## config.mk

```make
export PLATFORM = asap7
export DESIGN_NAME = mesh_node_interface
export DESIGN_NICKNAME = d
export VERILOG_FILES = /design/src/rtl/mesh_node_interface.sv
export SDC_FILE = /design/constraint.sdc
export NUM_CORES = 1
export LEC_CHECK = 0
export BUFFER_PORTS_ARGS = -buffer_cell BUFx3_ASAP7_75t_R
export CAP_MARGIN = 30
export CORE_MARGIN = 1.5
export CORE_UTILIZATION = 60
export CORNER = BC
export DETAILED_ROUTE_END_ITERATION = 10
export PLACE_DENSITY_LB_ADDON = 0.3
export SLEW_MARGIN = 0
export SYNTH_ARGS = -nofsm -noshare
export SYNTH_HDL_FRONTEND = slang
export SYNTH_SLANG_ARGS = --single-unit
```

## constraint.sdc

```tcl
# times in ps, capacitances in fF
create_clock -name clk -period 240 [get_ports clk]
set_clock_uncertainty 10 [all_clocks]
set_input_delay 24 -clock clk [delete_from_list [all_inputs] [get_ports clk]]
set_output_delay 24 -clock clk [all_outputs]
set_load 3 [all_outputs]
```

## src/rtl/mesh_node_interface.sv

```systemverilog
// Local-port injection/ejection stage for a mesh router: formats node flits into a TX FIFO and buffers router deliveries in an RX FIFO.
// Define MESH_NODE_STATS_EN to add the saturating txCount/rxCount/dropCount statistics outputs.
module mesh_node_interface #(
  parameter int DATA_WIDTH = 32,
  parameter int ADDR_BITS  = 4,
  parameter int TX_DEPTH   = 4,
  parameter int RX_DEPTH   = 4
) (
  input  logic                                clk,
  input  logic                                reset,
  input  logic                                nodeWrReq,
  input  logic [ADDR_BITS-1:0]                nodeDestX,
  input  logic [ADDR_BITS-1:0]                nodeDestY,
  input  logic [DATA_WIDTH-2*ADDR_BITS-2:0]   nodePayload,
  output logic                                nodeWrReady,
  output logic [DATA_WIDTH-1:0]               txData,
  output logic                                txReq,
  input  logic                                txHold,
  input  logic [DATA_WIDTH-1:0]               rxData,
  input  logic                                rxReq,
  output logic                                rxHold,
  output logic [DATA_WIDTH-1:0]               nodeRxData,
  output logic                                nodeRxValid,
  input  logic                                nodeRxAck,
  output logic                                rxOverflow
`ifdef MESH_NODE_STATS_EN
  ,
  output logic [15:0]                         txCount,
  output logic [15:0]                         rxCount,
  output logic [15:0]                         dropCount
`endif
);

  localparam int TX_AW = $clog2(TX_DEPTH);
  localparam int RX_AW = $clog2(RX_DEPTH);
  localparam logic [TX_AW:0] TX_FULL = (TX_AW+1)'(TX_DEPTH);
  localparam logic [RX_AW:0] RX_FULL = (RX_AW+1)'(RX_DEPTH);
  localparam logic [RX_AW:0] RX_HIGH = (RX_AW+1)'(RX_DEPTH - 1);

  // ---------------- Injection path ----------------
  logic [DATA_WIDTH-1:0] txMem [TX_DEPTH];
  logic [TX_AW-1:0]      txWrPtr, txRdPtr;
  logic [TX_AW:0]        txCnt;
  logic                  txPush, txPop;

  // Ready comes from the registered count, so a same-cycle pop never frees room for a push.
  assign nodeWrReady = (txCnt != TX_FULL);
  assign txPush      = nodeWrReq && nodeWrReady;
  assign txPop       = (txCnt != '0) && !txHold;

  // NOTE: FIFO storage carries no reset; pointers and count alone decide which entries are live.
  always_ff @(posedge clk) begin
    if (txPush) txMem[txWrPtr] <= {1'b1, nodeDestX, nodeDestY, nodePayload};
  end

  always_ff @(posedge clk or negedge reset) begin
    if (!reset) begin
      txWrPtr <= '0;
      txRdPtr <= '0;
      txCnt   <= '0;
      txData  <= '0;
      txReq   <= 1'b0;
    end else begin
      txReq <= txPop;
      if (txPush) txWrPtr <= txWrPtr + 1'b1;
      if (txPop) begin
        txRdPtr <= txRdPtr + 1'b1;
        txData  <= txMem[txRdPtr];
      end
      case ({txPush, txPop})
        2'b10:   txCnt <= txCnt + 1'b1;
        2'b01:   txCnt <= txCnt - 1'b1;
        default: txCnt <= txCnt;
      endcase
    end
  end

  // ---------------- Ejection path ----------------
  logic [DATA_WIDTH-1:0] rxMem [RX_DEPTH];
  logic [RX_AW-1:0]      rxWrPtr, rxRdPtr;
  logic [RX_AW:0]        rxCnt, rxCntNext;
  logic                  rxFlitIn, rxFull, rxPush, rxPop, rxDrop;

  assign rxFlitIn    = rxReq && rxData[DATA_WIDTH-1];
  assign rxFull      = (rxCnt == RX_FULL);
  assign rxPop       = nodeRxAck && (rxCnt != '0);
  // A pop on the same edge frees the slot, so a full FIFO can still accept.
  assign rxPush      = rxFlitIn && (!rxFull || rxPop);
  assign rxDrop      = rxFlitIn && rxFull && !rxPop;
  assign nodeRxData  = rxMem[rxRdPtr];
  assign nodeRxValid = (rxCnt != '0);

  // NOTE: every variable assigned in always_comb gets its default first so no latch is inferred.
  always_comb begin
    rxCntNext = rxCnt;
    if (rxPush && !rxPop)      rxCntNext = rxCnt + 1'b1;
    else if (!rxPush && rxPop) rxCntNext = rxCnt - 1'b1;
  end

  always_ff @(posedge clk) begin
    if (rxPush) rxMem[rxWrPtr] <= rxData;
  end

  always_ff @(posedge clk or negedge reset) begin
    if (!reset) begin
      rxWrPtr    <= '0;
      rxRdPtr    <= '0;
      rxCnt      <= '0;
      rxHold     <= 1'b0;
      rxOverflow <= 1'b0;
    end else begin
      if (rxPush) rxWrPtr <= rxWrPtr + 1'b1;
      if (rxPop)  rxRdPtr <= rxRdPtr + 1'b1;
      rxCnt <= rxCntNext;
      // Hold rises one slot early to absorb a flit the router already has in flight.
      rxHold <= (rxCntNext >= RX_HIGH);
      if (rxDrop) rxOverflow <= 1'b1;
    end
  end

`ifdef MESH_NODE_STATS_EN
  // ---------------- Saturating statistics ----------------
  always_ff @(posedge clk or negedge reset) begin
    if (!reset) begin
      txCount   <= '0;
      rxCount   <= '0;
      dropCount <= '0;
    end else begin
      if (txPop  && txCount   != 16'hFFFF) txCount   <= txCount + 1'b1;
      if (rxPush && rxCount   != 16'hFFFF) rxCount   <= rxCount + 1'b1;
      if (rxDrop && dropCount != 16'hFFFF) dropCount <= dropCount + 1'b1;
    end
  end
`endif

endmodule
```

# After elaboration in Yosys (flattened, before gate mapping)
# Memory sizes are Yosys's and may differ from the RTL's. A register that Yosys moved wholly into a read port is not among the register bits.
# Cells that the tools add are included.
[word_totals]
ramBits = 252
register_bits = 49
output_inout_bits = 69
mem_count = 2
[memory_table]
columns = ["name", "words", "width", "read_ports", "rd_clocked_by_memory_dff", "write_ports", "line", "source"]
rows = [
  ["rxMem", 4, 32, 1, 0, 1, "79", "logic [DATA_WIDTH-1:0] rxMem [RX_DEPTH];"],
  ["txMem", 4, 31, 1, 1, 1, "41", "logic [DATA_WIDTH-1:0] txMem [TX_DEPTH];"],
]
[op_classes]
n_addsub = 8
n_eq_ne = 4
n_reduce_logical = 18
n_mux = 7
order_cmp = 1
[op_table]
columns = ["operator", "count"]
rows = [
  ["logical AND 1 bit", 9],
  ["adder 2 x 1 -> 2 bit, second input constant", 4],
  ["adder 3 x 1 -> 3 bit, second input constant", 2],
  ["2-to-1 mux 3 bit", 2],
  ["one-hot mux 3 bit (2 select lines)", 1],
  ["nonzero test 3 bit", 2],
  ["subtractor 3 x 1 -> 3 bit, second input constant", 2],
  ["logical NOT 1 bit", 5],
  ["2-to-1 mux 1 bit", 4],
  ["== test 3 bit, second input constant", 1],
  [">= comparator 3 x 2 -> 1 bit, second input constant", 1],
  ["!= test 3 bit, second input constant", 1],
  ["== test 2 x 1 -> 1 bit, second input constant", 1],
  ["== test 2 bit, second input constant", 1],
  ["nonzero test 2 bit", 1],
  ["logical OR 1 bit", 1],
]

# Logic depth before layout (Yosys ltp)
# Gate-level depths: netlist of the first run.
[logic_depth]
word_depth = 9
mapped_depth = 7

# Least setup slack after synthesis of the first run
# No wires, ideal clock.
[synth_path]
kind = "register -> register"
from = "register rxCnt[2]"
to = "memory rxMem[2][22]"
arrival_time_ps = 165.7
t_required_ps = 215.0
stages_incl_launch_ff = 7
setup_slack_ps = 49.3
period_less_slack_ps = 190.7
cell_sequence = "DFFASRHQNx1 > OR2x6 > OA211x2 > BUFx6f > NAND2x2 > BUFx6f > AO21x2"
[synth_between]
elab_chain_len = 6
elab_cells_between_ends = 8
classes_between = "1 x eq/ne; 2 x mux; 5 x reduce/logical"
[synth_lines]
columns = ["element", "line", "source"]
rows = [
  ["start: declaration", "81", "logic [RX_AW:0] rxCnt, rxCntNext;"],
  ["start signal: assignment", "114", "rxCnt <= rxCntNext;"],
  ["== test 3 bit / nonzero test 3 bit (equally long branches)", "85, 86", ""],
  ["logical NOT 1 bit / logical AND 1 bit (equally long branches)", "88, 86", ""],
  ["logical OR 1 bit *", "88", "assign rxPush = rxFlitIn && (!rxFull || rxPop);"],
  ["logical AND 1 bit *", "88", ""],
  ["2-to-1 mux 1 bit *", "101", "if (rxPush) rxMem[rxWrPtr] <= rxData;"],
  ["2-to-1 mux 1 bit (implied by the code) *", "101", ""],
  ["end: declaration", "79", ""],
]
# Every way passes the cells marked *; elsewhere a longest branch is shown, timed or not.

# Worst setup path after layout of the first run
[layout_path]
from = "register rxRdPtr[0]"
to = "output nodeRxData[23]"
[layout_between]
elab_chain_len = 1
[layout_lines]
columns = ["element", "line", "source"]
rows = [
  ["start: declaration", "80", "logic [RX_AW-1:0] rxWrPtr, rxRdPtr;"],
  ["start signal: assignment", "113", "if (rxPop) rxRdPtr <= rxRdPtr + 1'b1;"],
  ["memory read (4 x 32 bit)", "n/a", ""],
  ["end: declaration", "22", "output logic [DATA_WIDTH-1:0] nodeRxData,"],
]
# Every way passes these cells.

==> metrics, run 1 <==
post-synthesis cell area=202 µm²; Layout Nets=2,137; WL M2=1500 µm; cell with the most instances after synthesis=INVx1; worst-path fanout max=13; Post-Route WL=between 4000 and 5000 µm; Max-cap violations=0; FILL cells=about 1.6k; Die W=21.3 µm; via count=15.2k; Congestion Overflow GR=0; CP arrival=~230 ps; IO Count=138; antenna-violating nets left=0; flops & latches, synth=301; Fmax=3.73 GHz; Routed WL per cell=1.91 µm; root buf cell=BUFx4; Static Leak=146 nW; RD Place Congestion=0.544; R2R Setup Slk=16 ps; row count=67; number of global-route vias before repair=14.1k; Area Overhead vs Synth=22.2%; TNS Setup=-787 ps; CP startpoint=rxRdPtr[0]; Pre-antenna DRT Iters=4; Final Util=74.4%; worst-path cell chain=BUFx6f, BUFx12f, NAND2x1, OA211x2, AO21x1, BUFx3; failing checks=negative setup slack; Yosys cell types=28; DRC violations left=0; RSZ-0062 raised after global routing=yes; DR iter-0 viols=a little under 300; final-report max-slew violation count=0; Die Area=455 µm²; post-detail-place hpwl=2620 µm; Tcrit/Tclk final=112%; Pwr Total=11.3 mW; CP max stage cell=DFFASRHQNx1; minimum clock period=268 ps; # diodes=0; die height=21.3 µm; proportion of layout cells with a drive suffix above 1=40.8%; mean post-synth cell area=between 0.1 and 0.15 µm²; clock transition at the registers of the reported paths=12 ps; number of CTS-inserted buffers=35; peak supply drop=roughly 12 mV; number of I/O port buffers=137; Slowest Stage Delay on Critical Path=50 ps; largest net degree at the start of global routing=84; Slew @ Worst Pin=around 170 ps; detailed-routed wire length on M3=2220 µm; synth top area cells=DFFHQNx1, AO21x1, DFFASRHQNx1; CP Capture Type=output port; CTS sink cnt=301; CTS tree=done; hold endpoint=rxWrPtr[0]; WS Path Type=flop to output port; status=finished, violations left; Req. time, crit path=206 ps; first-pass GRT wire length=6870 µm; Power per Cell Area=around 46,000 nW/µm²; Main synth FF type=DFFHQNx1; latest clock arrival within the worst-skew pair=69 ps; area share of the largest cell type after synthesis=36.5%; yosys synthesis warning count=1; GRT Total Usage=11.2%; register area share after synthesis=45.7%; setup violators final=32; Worst slew margin=45.8%; Mapped Cells=1,608; hold path cells=5; startpoint types=flop; Via density=roughly 6.8; wire length on M4=approximately 430 µm; Synth area leader=DFFHQNx1; FFs w/ async S/R, synth=between 10% and 20%; type of the worst min-delay path=primary input to flop; top cells by count, synth=INVx1, DFFHQNx1, AO21x1; core area=331 µm²; HP Start=rxData[31]; starting density of the core=60.9%; H-tree depth=2; final setup margin=-28.3 ps; CTS max path bufs=3; Worst Reg-to-Reg Cells=6; final count of hold timing violations=0; reg-to-reg endpoint=txMem[0][29]; FF-to-FF Start=txCnt[0]
worst max path at each step:
| stage | slack [ps] | to | depth (start not counted) |
|---|---|---|---|
| after floorplan | 49 | rxMem[2][22] | 6 |
| after detailed placement | 27 | txData[27] | 4 |
| after CTS | -26 | nodeRxData[20] | 6 |
| final | -28 | nodeRxData[23] | 6 |
| after global routing | -34 | nodeRxData[29] | 6 |
| after global placement | 33 | txData[17] | 4 |
flip-flops by register name (all words and copies together), names as in the netlist:
| signal | flops |
|---|---|
| txWrPtr | 2 |
| txRdPtr | 2 |
| rxHold | 1 |
| txMem | 124 |
| txCnt | 3 |
| rxRdPtr | 2 |
| rxMem | 128 |
| rxOverflow | 1 |
| txData | 32 |
| txReq | 1 |
| rxCnt | 3 |
| rxWrPtr | 2 |
critical path, delay by kind of cell, from the launching register on:
kind	cells	cell delay, ps
DFF	1	50
and+or+nand+nor	1	7
buffers and inverters	3	55
AOI/OAI and AO/OA	2	43
what timing repair did:
item,in CTS,in global routing
hold endpoints to repair,313,0
setup buffers,3,0
cloned,2,1
setup endpoints to repair,32,32
hold buffers,298,0
gates resized for setup,12,6
layout make-up:
cell class / instances / area [µm²] / share of cell area [%]
Multi-Input combinational cell: 919 / 87.0 / 35.3
Clock buffer: 61 / 8.49 / 3.45
Timing Repair Buffer: 496 / 41.0 / 16.6
Tap cell: 134 / 3.91 / 1.59
Sequential cell: 301 / 92.1 / 37.4
Inverter: 266 / 11.6 / 4.73
Clock inverter: 1 / 0.0729 / 0.0296
Tie cell: 49 / 2.14 / 0.870
logic make-up after synthesis:
logic type / share of synthesized area, %
AO/OA/AOI/OAI: 22.6
XOR/XNOR: 0.875
other: 0.0217
flip-flops: 45.7
buffers and inverters: 11.3
AND/OR/NAND/NOR: 19.6
cells in the final DEF, fill, tap and decap left out:
master / n
NAND2x1: 102
INVx1: 265
OA21x2: 40
AO221x1: 1
OA211x2: 103
DFFHQNx1: 252
AO21x2: 87
NOR2x1: 129
BUFx3: 174
BUFx8: 32
BUFx2: 313
AND2x2: 36
BUFx6f: 17
OAI21x1: 2
OR2x2: 7
BUFx24: 1
OR3x1: 34
NAND3x1: 1
BUFx4f: 10
NAND2x2: 9
INVx3: 1
BUFx4: 5
TIEHIx1: 49
XNOR2x2: 9
XOR2x2: 2
BUFx12f: 3
AOI211x1: 1
OR5x1: 1
OR2x6: 1
AO21x1: 228
AND3x1: 126
BUFx12: 2
DFFASRHQNx1: 49
INVx2: 1
per-stage QoR:
| step | std cells | area, µm² | hold slack [ps] | setup WS (ps) |
|---|---|---|---|---|
| finish | 2227 | 246 | 6.11 | -28.3 |
| CTS | 2226 | 246 | 2.73 | -26.1 |
| floorplan | 1656 | 204 | -2.90 | 49.3 |
| global route | 2227 | 246 | 2.94 | -34.1 |
| global placement | 1861 | 215 | 25.3 | 32.7 |
| detailed placement | 1861 | 215 | 25.9 | 27.3 |
report_power, final:
group          switching, mW  internal, mW  total [mW]
logic                   2.58          3.02        5.60
clock network          0.667         0.854        1.52
registers              0.605          3.61        4.21
per-layer routing:
| layer | vias to the layer above | global-route usage (%) | share of wire [%] |
|---|---|---|---|
| M1 | 6062 | - | - |
| M5 | 0 | 2.15 | 2.8 |
| M6 | 0 | 0 | 0 |
| M2 | 8052 | 25.0 | 35 |
| M3 | 924 | 24.9 | 52 |
| M4 | 146 | 1.96 | 10 |
| M7 | - | 0 | 0 |
No activity file was read; power rests on OpenSTA's default activity.
==> inputs of run 2 (changes only) <==
- ABC_AREA: default -> 1
==> metrics, run 2 <==
status=finished, violations left; failing checks=negative setup slack; worst-path cell chain=BUFx3, INVx5, BUFx12f, AO21x1, AO21x1, NAND2x1, BUFx3; CP top delay family=buffers and inverters; area share of the largest cell type after synthesis=about 37%; worst-path fanout max=10; Die Area=450 µm²; CP Capture Type=output port; flops & latches, synth=301; yosys synthesis warning count=1; Pre-antenna DRT Iters=3; FF-to-FF Start=rxCnt[1]; via count=about 15k; Area Overhead vs Synth=24.7%; root buf cell=BUFx4; GRT Total Usage=a little under an eighth; CTS max path bufs=3; clock transition at the registers of the reported paths=~12 ps; Max-cap violations=0; Post-Route WL=4290 µm; Yosys cell types=25; # diodes=0; Layout Nets=2,106; Power per Cell Area=47,000 nW/µm²; top cells by count, synth=AO21x1, DFFHQNx1, INVx1; type of the worst min-delay path=primary input to async pin; Req. time, crit path=approximately 210 ps; TNS Setup=-459 ps; core area=323 µm²; FILL cells=1,512; starting density of the core=61.5%; proportion of layout cells with a drive suffix above 1=34.7%; compound-gate portion of the synthesized area=30.2%; number of global-route vias before repair=14.5k; Fmax=between 3 and 4 GHz; antenna-violating nets left=0; Slowest Stage Delay on Critical Path=46 ps; most common cell after layout, fill and taps aside=AO21x1; WS Path Type=flop to output port; Mapped Cells=1,537; Congestion Overflow GR=0; peak supply drop=13.7 mV; post-synthesis cell area=a little under 200 µm²; Die W=21.2 µm; CP max stage cell=DFFASRHQNx1; final count of hold timing violations=0; Via density=6.82; row count=between 60 and 70; IO Count=138; register area share after synthesis=between 40% and 50%; largest family of logic cells by synthesized area=compound AO/OA/AOI/OAI gates; first-pass GRT wire length=6990 µm; commonest cells after routing, fill and taps aside=AO21x1, BUFx2, DFFHQNx1, INVx1, NAND2x1; DP Area=213 µm²; DRC violations left=0; post-synthesis adder-cell area fraction=0%; XOR/XNOR Fraction of Synth Area=less than 1%; synth top area cells=DFFHQNx1, AO21x1, DFFASRHQNx1; number of CTS-inserted buffers=35; Largest register FFs=128; startpoint types=flop; RD Place Congestion=between 0.5 and 0.6; DR iter-0 viols=approximately 220; Worst slew margin=44.8%; minimum clock period=257 ps; number of I/O port buffers=between 100 and 150; H-tree depth=2; Hold Slack=0.0983 ps; cell with the most instances after synthesis=AO21x1; final setup margin=-17.0 ps; die height=21.2 µm; RSZ-0062 raised after global routing=yes; Slew @ Worst Pin=177 ps; final-report max-slew violation count=0; CTS sink cnt=~300; R2R Setup Slk=roughly 3.3 ps; largest net degree at the start of global routing=65; Main synth FF type=DFFHQNx1; CP arrival=223 ps; post-detail-place hpwl=approximately 2500 µm; Top Registers=rxMem: 128 flops, txMem: 124 flops, txData: 32 flops; Top reg by flops=rxMem; post-synthesis simple-gate area fraction=around 14%; Worst Reg-to-Reg Cells=8; CTS tree=done; Pwr Total=between 10 and 15 mW; Tcrit/Tclk final=107%; reg-to-reg endpoint=rxMem[1][25]; Routed WL per cell=1.96 µm; Synth area leader=DFFHQNx1; FFs w/ async S/R, synth=16.3%; Finished Cell Area=about 250 µm²; Crit path buffers/inverters=4; mean post-synth cell area=0.129 µm²; Static Leak=139 nW; latest clock arrival within the worst-skew pair=between 70 and 80 ps; setup violators final=32
==> run 2: worst reg2reg max path: cells and delay by family (launching register included) <==
family                 cells  stage delay, ps
and+or+nand+nor            4              99
DFF                        1              49
AOI/OAI and AO/OA          2              37
buffers and inverters      2              33
==> run 2: what timing repair did <==
action / 4_1_cts / 5_1_grt
pin swaps: 6 / 9
setup buffers: 2 / 0
resized for setup: 39 / 1
hold endpoints to repair: 321 / 0
endpoints found under the setup margin: 32 / 32
hold buffers: 330 / 0
gates cloned: 9 / 0
==> run 2: logic make-up after synthesis <==
logic type / count (synthesis)
AO/OA/AOI/OAI: 620
AND/OR/NAND/NOR: 310
flip-flops: 301
buffers and inverters: 293
XOR/XNOR: 12
other: 1
==> run 2: routing by layer <==
layer / up-vias / track usage [%] / routed length, µm
M7: - / 0 / 0
M6: 0 / 0 / 0
M5: 2 / 2.65 / 139
M4: 154 / 2.01 / 419
M3: 881 / 26.1 / 2300
M2: 8010 / 24.4 / 1430
M1: 5917 / - / -
==> run 2: metrics by stage <==
step,cells,worst slack [ps],utilization (%)
6_report,2193,-17.0,76.7
5_1_grt,2193,-25.9,76.7
4_1_cts,2193,-15.9,76.7
3_5_place_dp,1791,27.9,65.9
3_3_place_gp,1791,30.9,65.9
2_1_floorplan,1585,32.8,-
==> run 2: worst max path at each step <==
| stage | start | end | slack (ps) | depth (start not counted) |
|---|---|---|---|---|
| floorplan | rxCnt[2] | rxMem[1][22] | 33 | 7 |
| global placement | rxCnt[2] | rxMem[2][28] | 31 | 7 |
| detailed placement | rxCnt[2] | rxMem[1][28] | 28 | 7 |
| CTS | rxRdPtr[1] | nodeRxData[27] | -16 | 7 |
| global route | rxRdPtr[1] | nodeRxData[30] | -26 | 7 |
| finish | rxRdPtr[1] | nodeRxData[31] | -17 | 7 |
==> run 2: final cells by class <==
type / count / area (µm²) / share of cell area (%)
clock buffers: 61 / 8.98 / 3.62
inverters: 185 / 8.22 / 3.31
multi-input cells: 942 / 89.9 / 36.2
flip-flops and latches: 301 / 92.1 / 37.1
well taps: 132 / 3.85 / 1.55
tie cells: 49 / 2.14 / 0.864
repair buffers: 523 / 42.9 / 17.3
==> run 2: power breakdown <==
group	internal, mW	switching (mW)
clock network	0.923	0.663
registers	3.58	0.599
logic	2.98	2.90
==> inputs of run 3 (changes only) <==
- ABC_AREA: 1 -> default
- MAX_ROUTING_LAYER: default -> M5
==> metrics, run 3 (synthesized netlist as in run 1, its figures left out) <==
FF-to-FF Start=txCnt[0]; via count=roughly 15k; RSZ-0062 raised after global routing=yes; setup violators final=32; Area Overhead vs Synth=22.5%; FILL cells=1,617; CP Capture Type=output port; Routed WL per cell=1.94 µm; IO Count=138; antenna-violating nets left=0; Worst slew margin=42.6%; setup slack after placement=27.8 ps; clock transition at the registers of the reported paths=12 ps; Via density=6.82; core area=between 300 and 400 µm²; status=finished, violations left; peak supply drop=11.4 mV; final-report max-slew violation count=0; Max-cap violations=0; CP startpoint=rxRdPtr[0]; CTS max path bufs=3; H-tree depth=2; starting density of the core=60.9%; row count=67; Static Leak=146 nW; Slew @ Worst Pin=between 150 and 200 ps; RD Place Congestion=0.587; final setup margin=-27.5 ps; CP arrival=233 ps; GRT Total Usage=14.8%; minimum clock period=267 ps; DRC violations left=0; type of the worst min-delay path=primary input to flop; Post-Route WL=4320 µm; Power per Cell Area=46,300 nW/µm²; startpoint types=flop; root buf cell=BUFx4; Die Area=between 400 and 500 µm²; DR iter-0 viols=322; Top Registers=rxMem: 128 flops, txMem: 124 flops, txData: 32 flops; Tcrit/Tclk final=111%; number of CTS-inserted buffers=36; final count of hold timing violations=0; latest clock arrival within the worst-skew pair=70 ps; Top reg by flops=rxMem; Req. time, crit path=approximately 210 ps; most common cell after layout, fill and taps aside=BUFx2; largest net degree at the start of global routing=84; number of I/O port buffers=roughly 140; commonest cells after routing, fill and taps aside=BUFx2, INVx1, DFFHQNx1, AO21x1, BUFx3; Die W=between 20 and 25 µm; Fmax=around 3.7 GHz; Congestion Overflow GR=0; proportion of layout cells with a drive suffix above 1=between 40% and 50%; worst-path fanout max=25; Hold Slack=3.77 ps; failing checks=negative setup slack; first-pass GRT wire length=6930 µm; # diodes=0; CTS sink cnt=301; WS Path Type=flop to output port; HP Start=rxData[31]; post-detail-place hpwl=about 2600 µm; Pre-antenna DRT Iters=4; number of global-route vias before repair=14.3k; CTS tree=done; Layout Nets=roughly 2.1k; Largest register FFs=roughly 130; die height=between 20 and 25 µm
[run 3: cell types whose count changed in the layout (fill, tap and decap cells not counted), sizes merged, moves of 23 or more]
cell	change
INV	+82
BUF	-23
OR3	+32
OA211	+103
OA21	-31
OAI21	-156
NAND2	-72
AND3	+126
AO21	-68
NOR2	+40
[run 3: routing by layer]
| metal | routed length [µm] | vias to the layer above | global-route usage (%) |
|---|---|---|---|
| M7 | 0 | - | - |
| M6 | 0 | 0 | - |
| M5 | 118 | 0 | 2.31 |
| M4 | 424 | 137 | 2.11 |
| M3 | 2260 | 897 | 25.5 |
| M2 | 1520 | 8104 | 24.7 |
| M1 | - | 6070 | - |
[run 3: critical path, cell delays in order, from the launching register on]
cell and delay, ps:
DFFASRHQNx1 45, BUFx6f 21, BUFx12f 20, NAND2x1 7
OA211x2 25, AO21x1 17, BUFx3 15
[run 3: final cells by class]
type | instances | area, µm² | share of cell area (%)
Sequential cell | 301 | 92.1 | 37.3
Multi-Input combinational cell | 919 | 86.9 | 35.2
Timing Repair Buffer | 499 | 41.3 | 16.7
Inverter | 266 | 11.6 | 4.72
Clock buffer | 62 | 8.88 | 3.60
Tap cell | 134 | 3.91 | 1.58
Tie cell | 49 | 2.14 | 0.868
Clock inverter | 1 | 0.0729 | 0.0295
[run 3: path summary, 6_finish.rpt]
path | to | slack [ps] | cells after the start
worst max register to register | txMem[0][17] | 7 | 6
worst min-delay path | rxWrPtr[0] | 4 | 5
min in group asynchronous | txData[4] | 6 | 4
worst max-delay path | nodeRxData[27] | -27 | 6
max in group asynchronous | txData[13] | 168 | 4
worst min register to register | rxMem[2][31] | 26 | 1
[run 3: stage by stage]
step | TNS, ps | area (µm²) | power (mW) | instances | util, %
global route | -903 | 247 | 11.8 | 2231 | 74.6
CTS | -661 | 247 | 11.4 | 2231 | 74.5
detailed placement | 0 | 215 | 9.42 | 1860 | 64.8
floorplan | 0 | 204 | 8.53 | 1656 | -
global placement | 0 | 215 | 9.36 | 1860 | 64.8
finish | -651 | 247 | 11.4 | 2231 | 74.6
[run 3: what timing repair did]
action,CTS,global route
gates resized for setup,11,2
setup buffers,3,0
hold buffers,303,0
hold endpoints to repair,313,0
gates cloned,2,0
endpoints found under the setup margin,32,32
[run 3: where the power goes]
part	switching (mW)	internal, mW
clock network	0.681	0.901
registers	0.605	3.61
logic	2.59	3.04
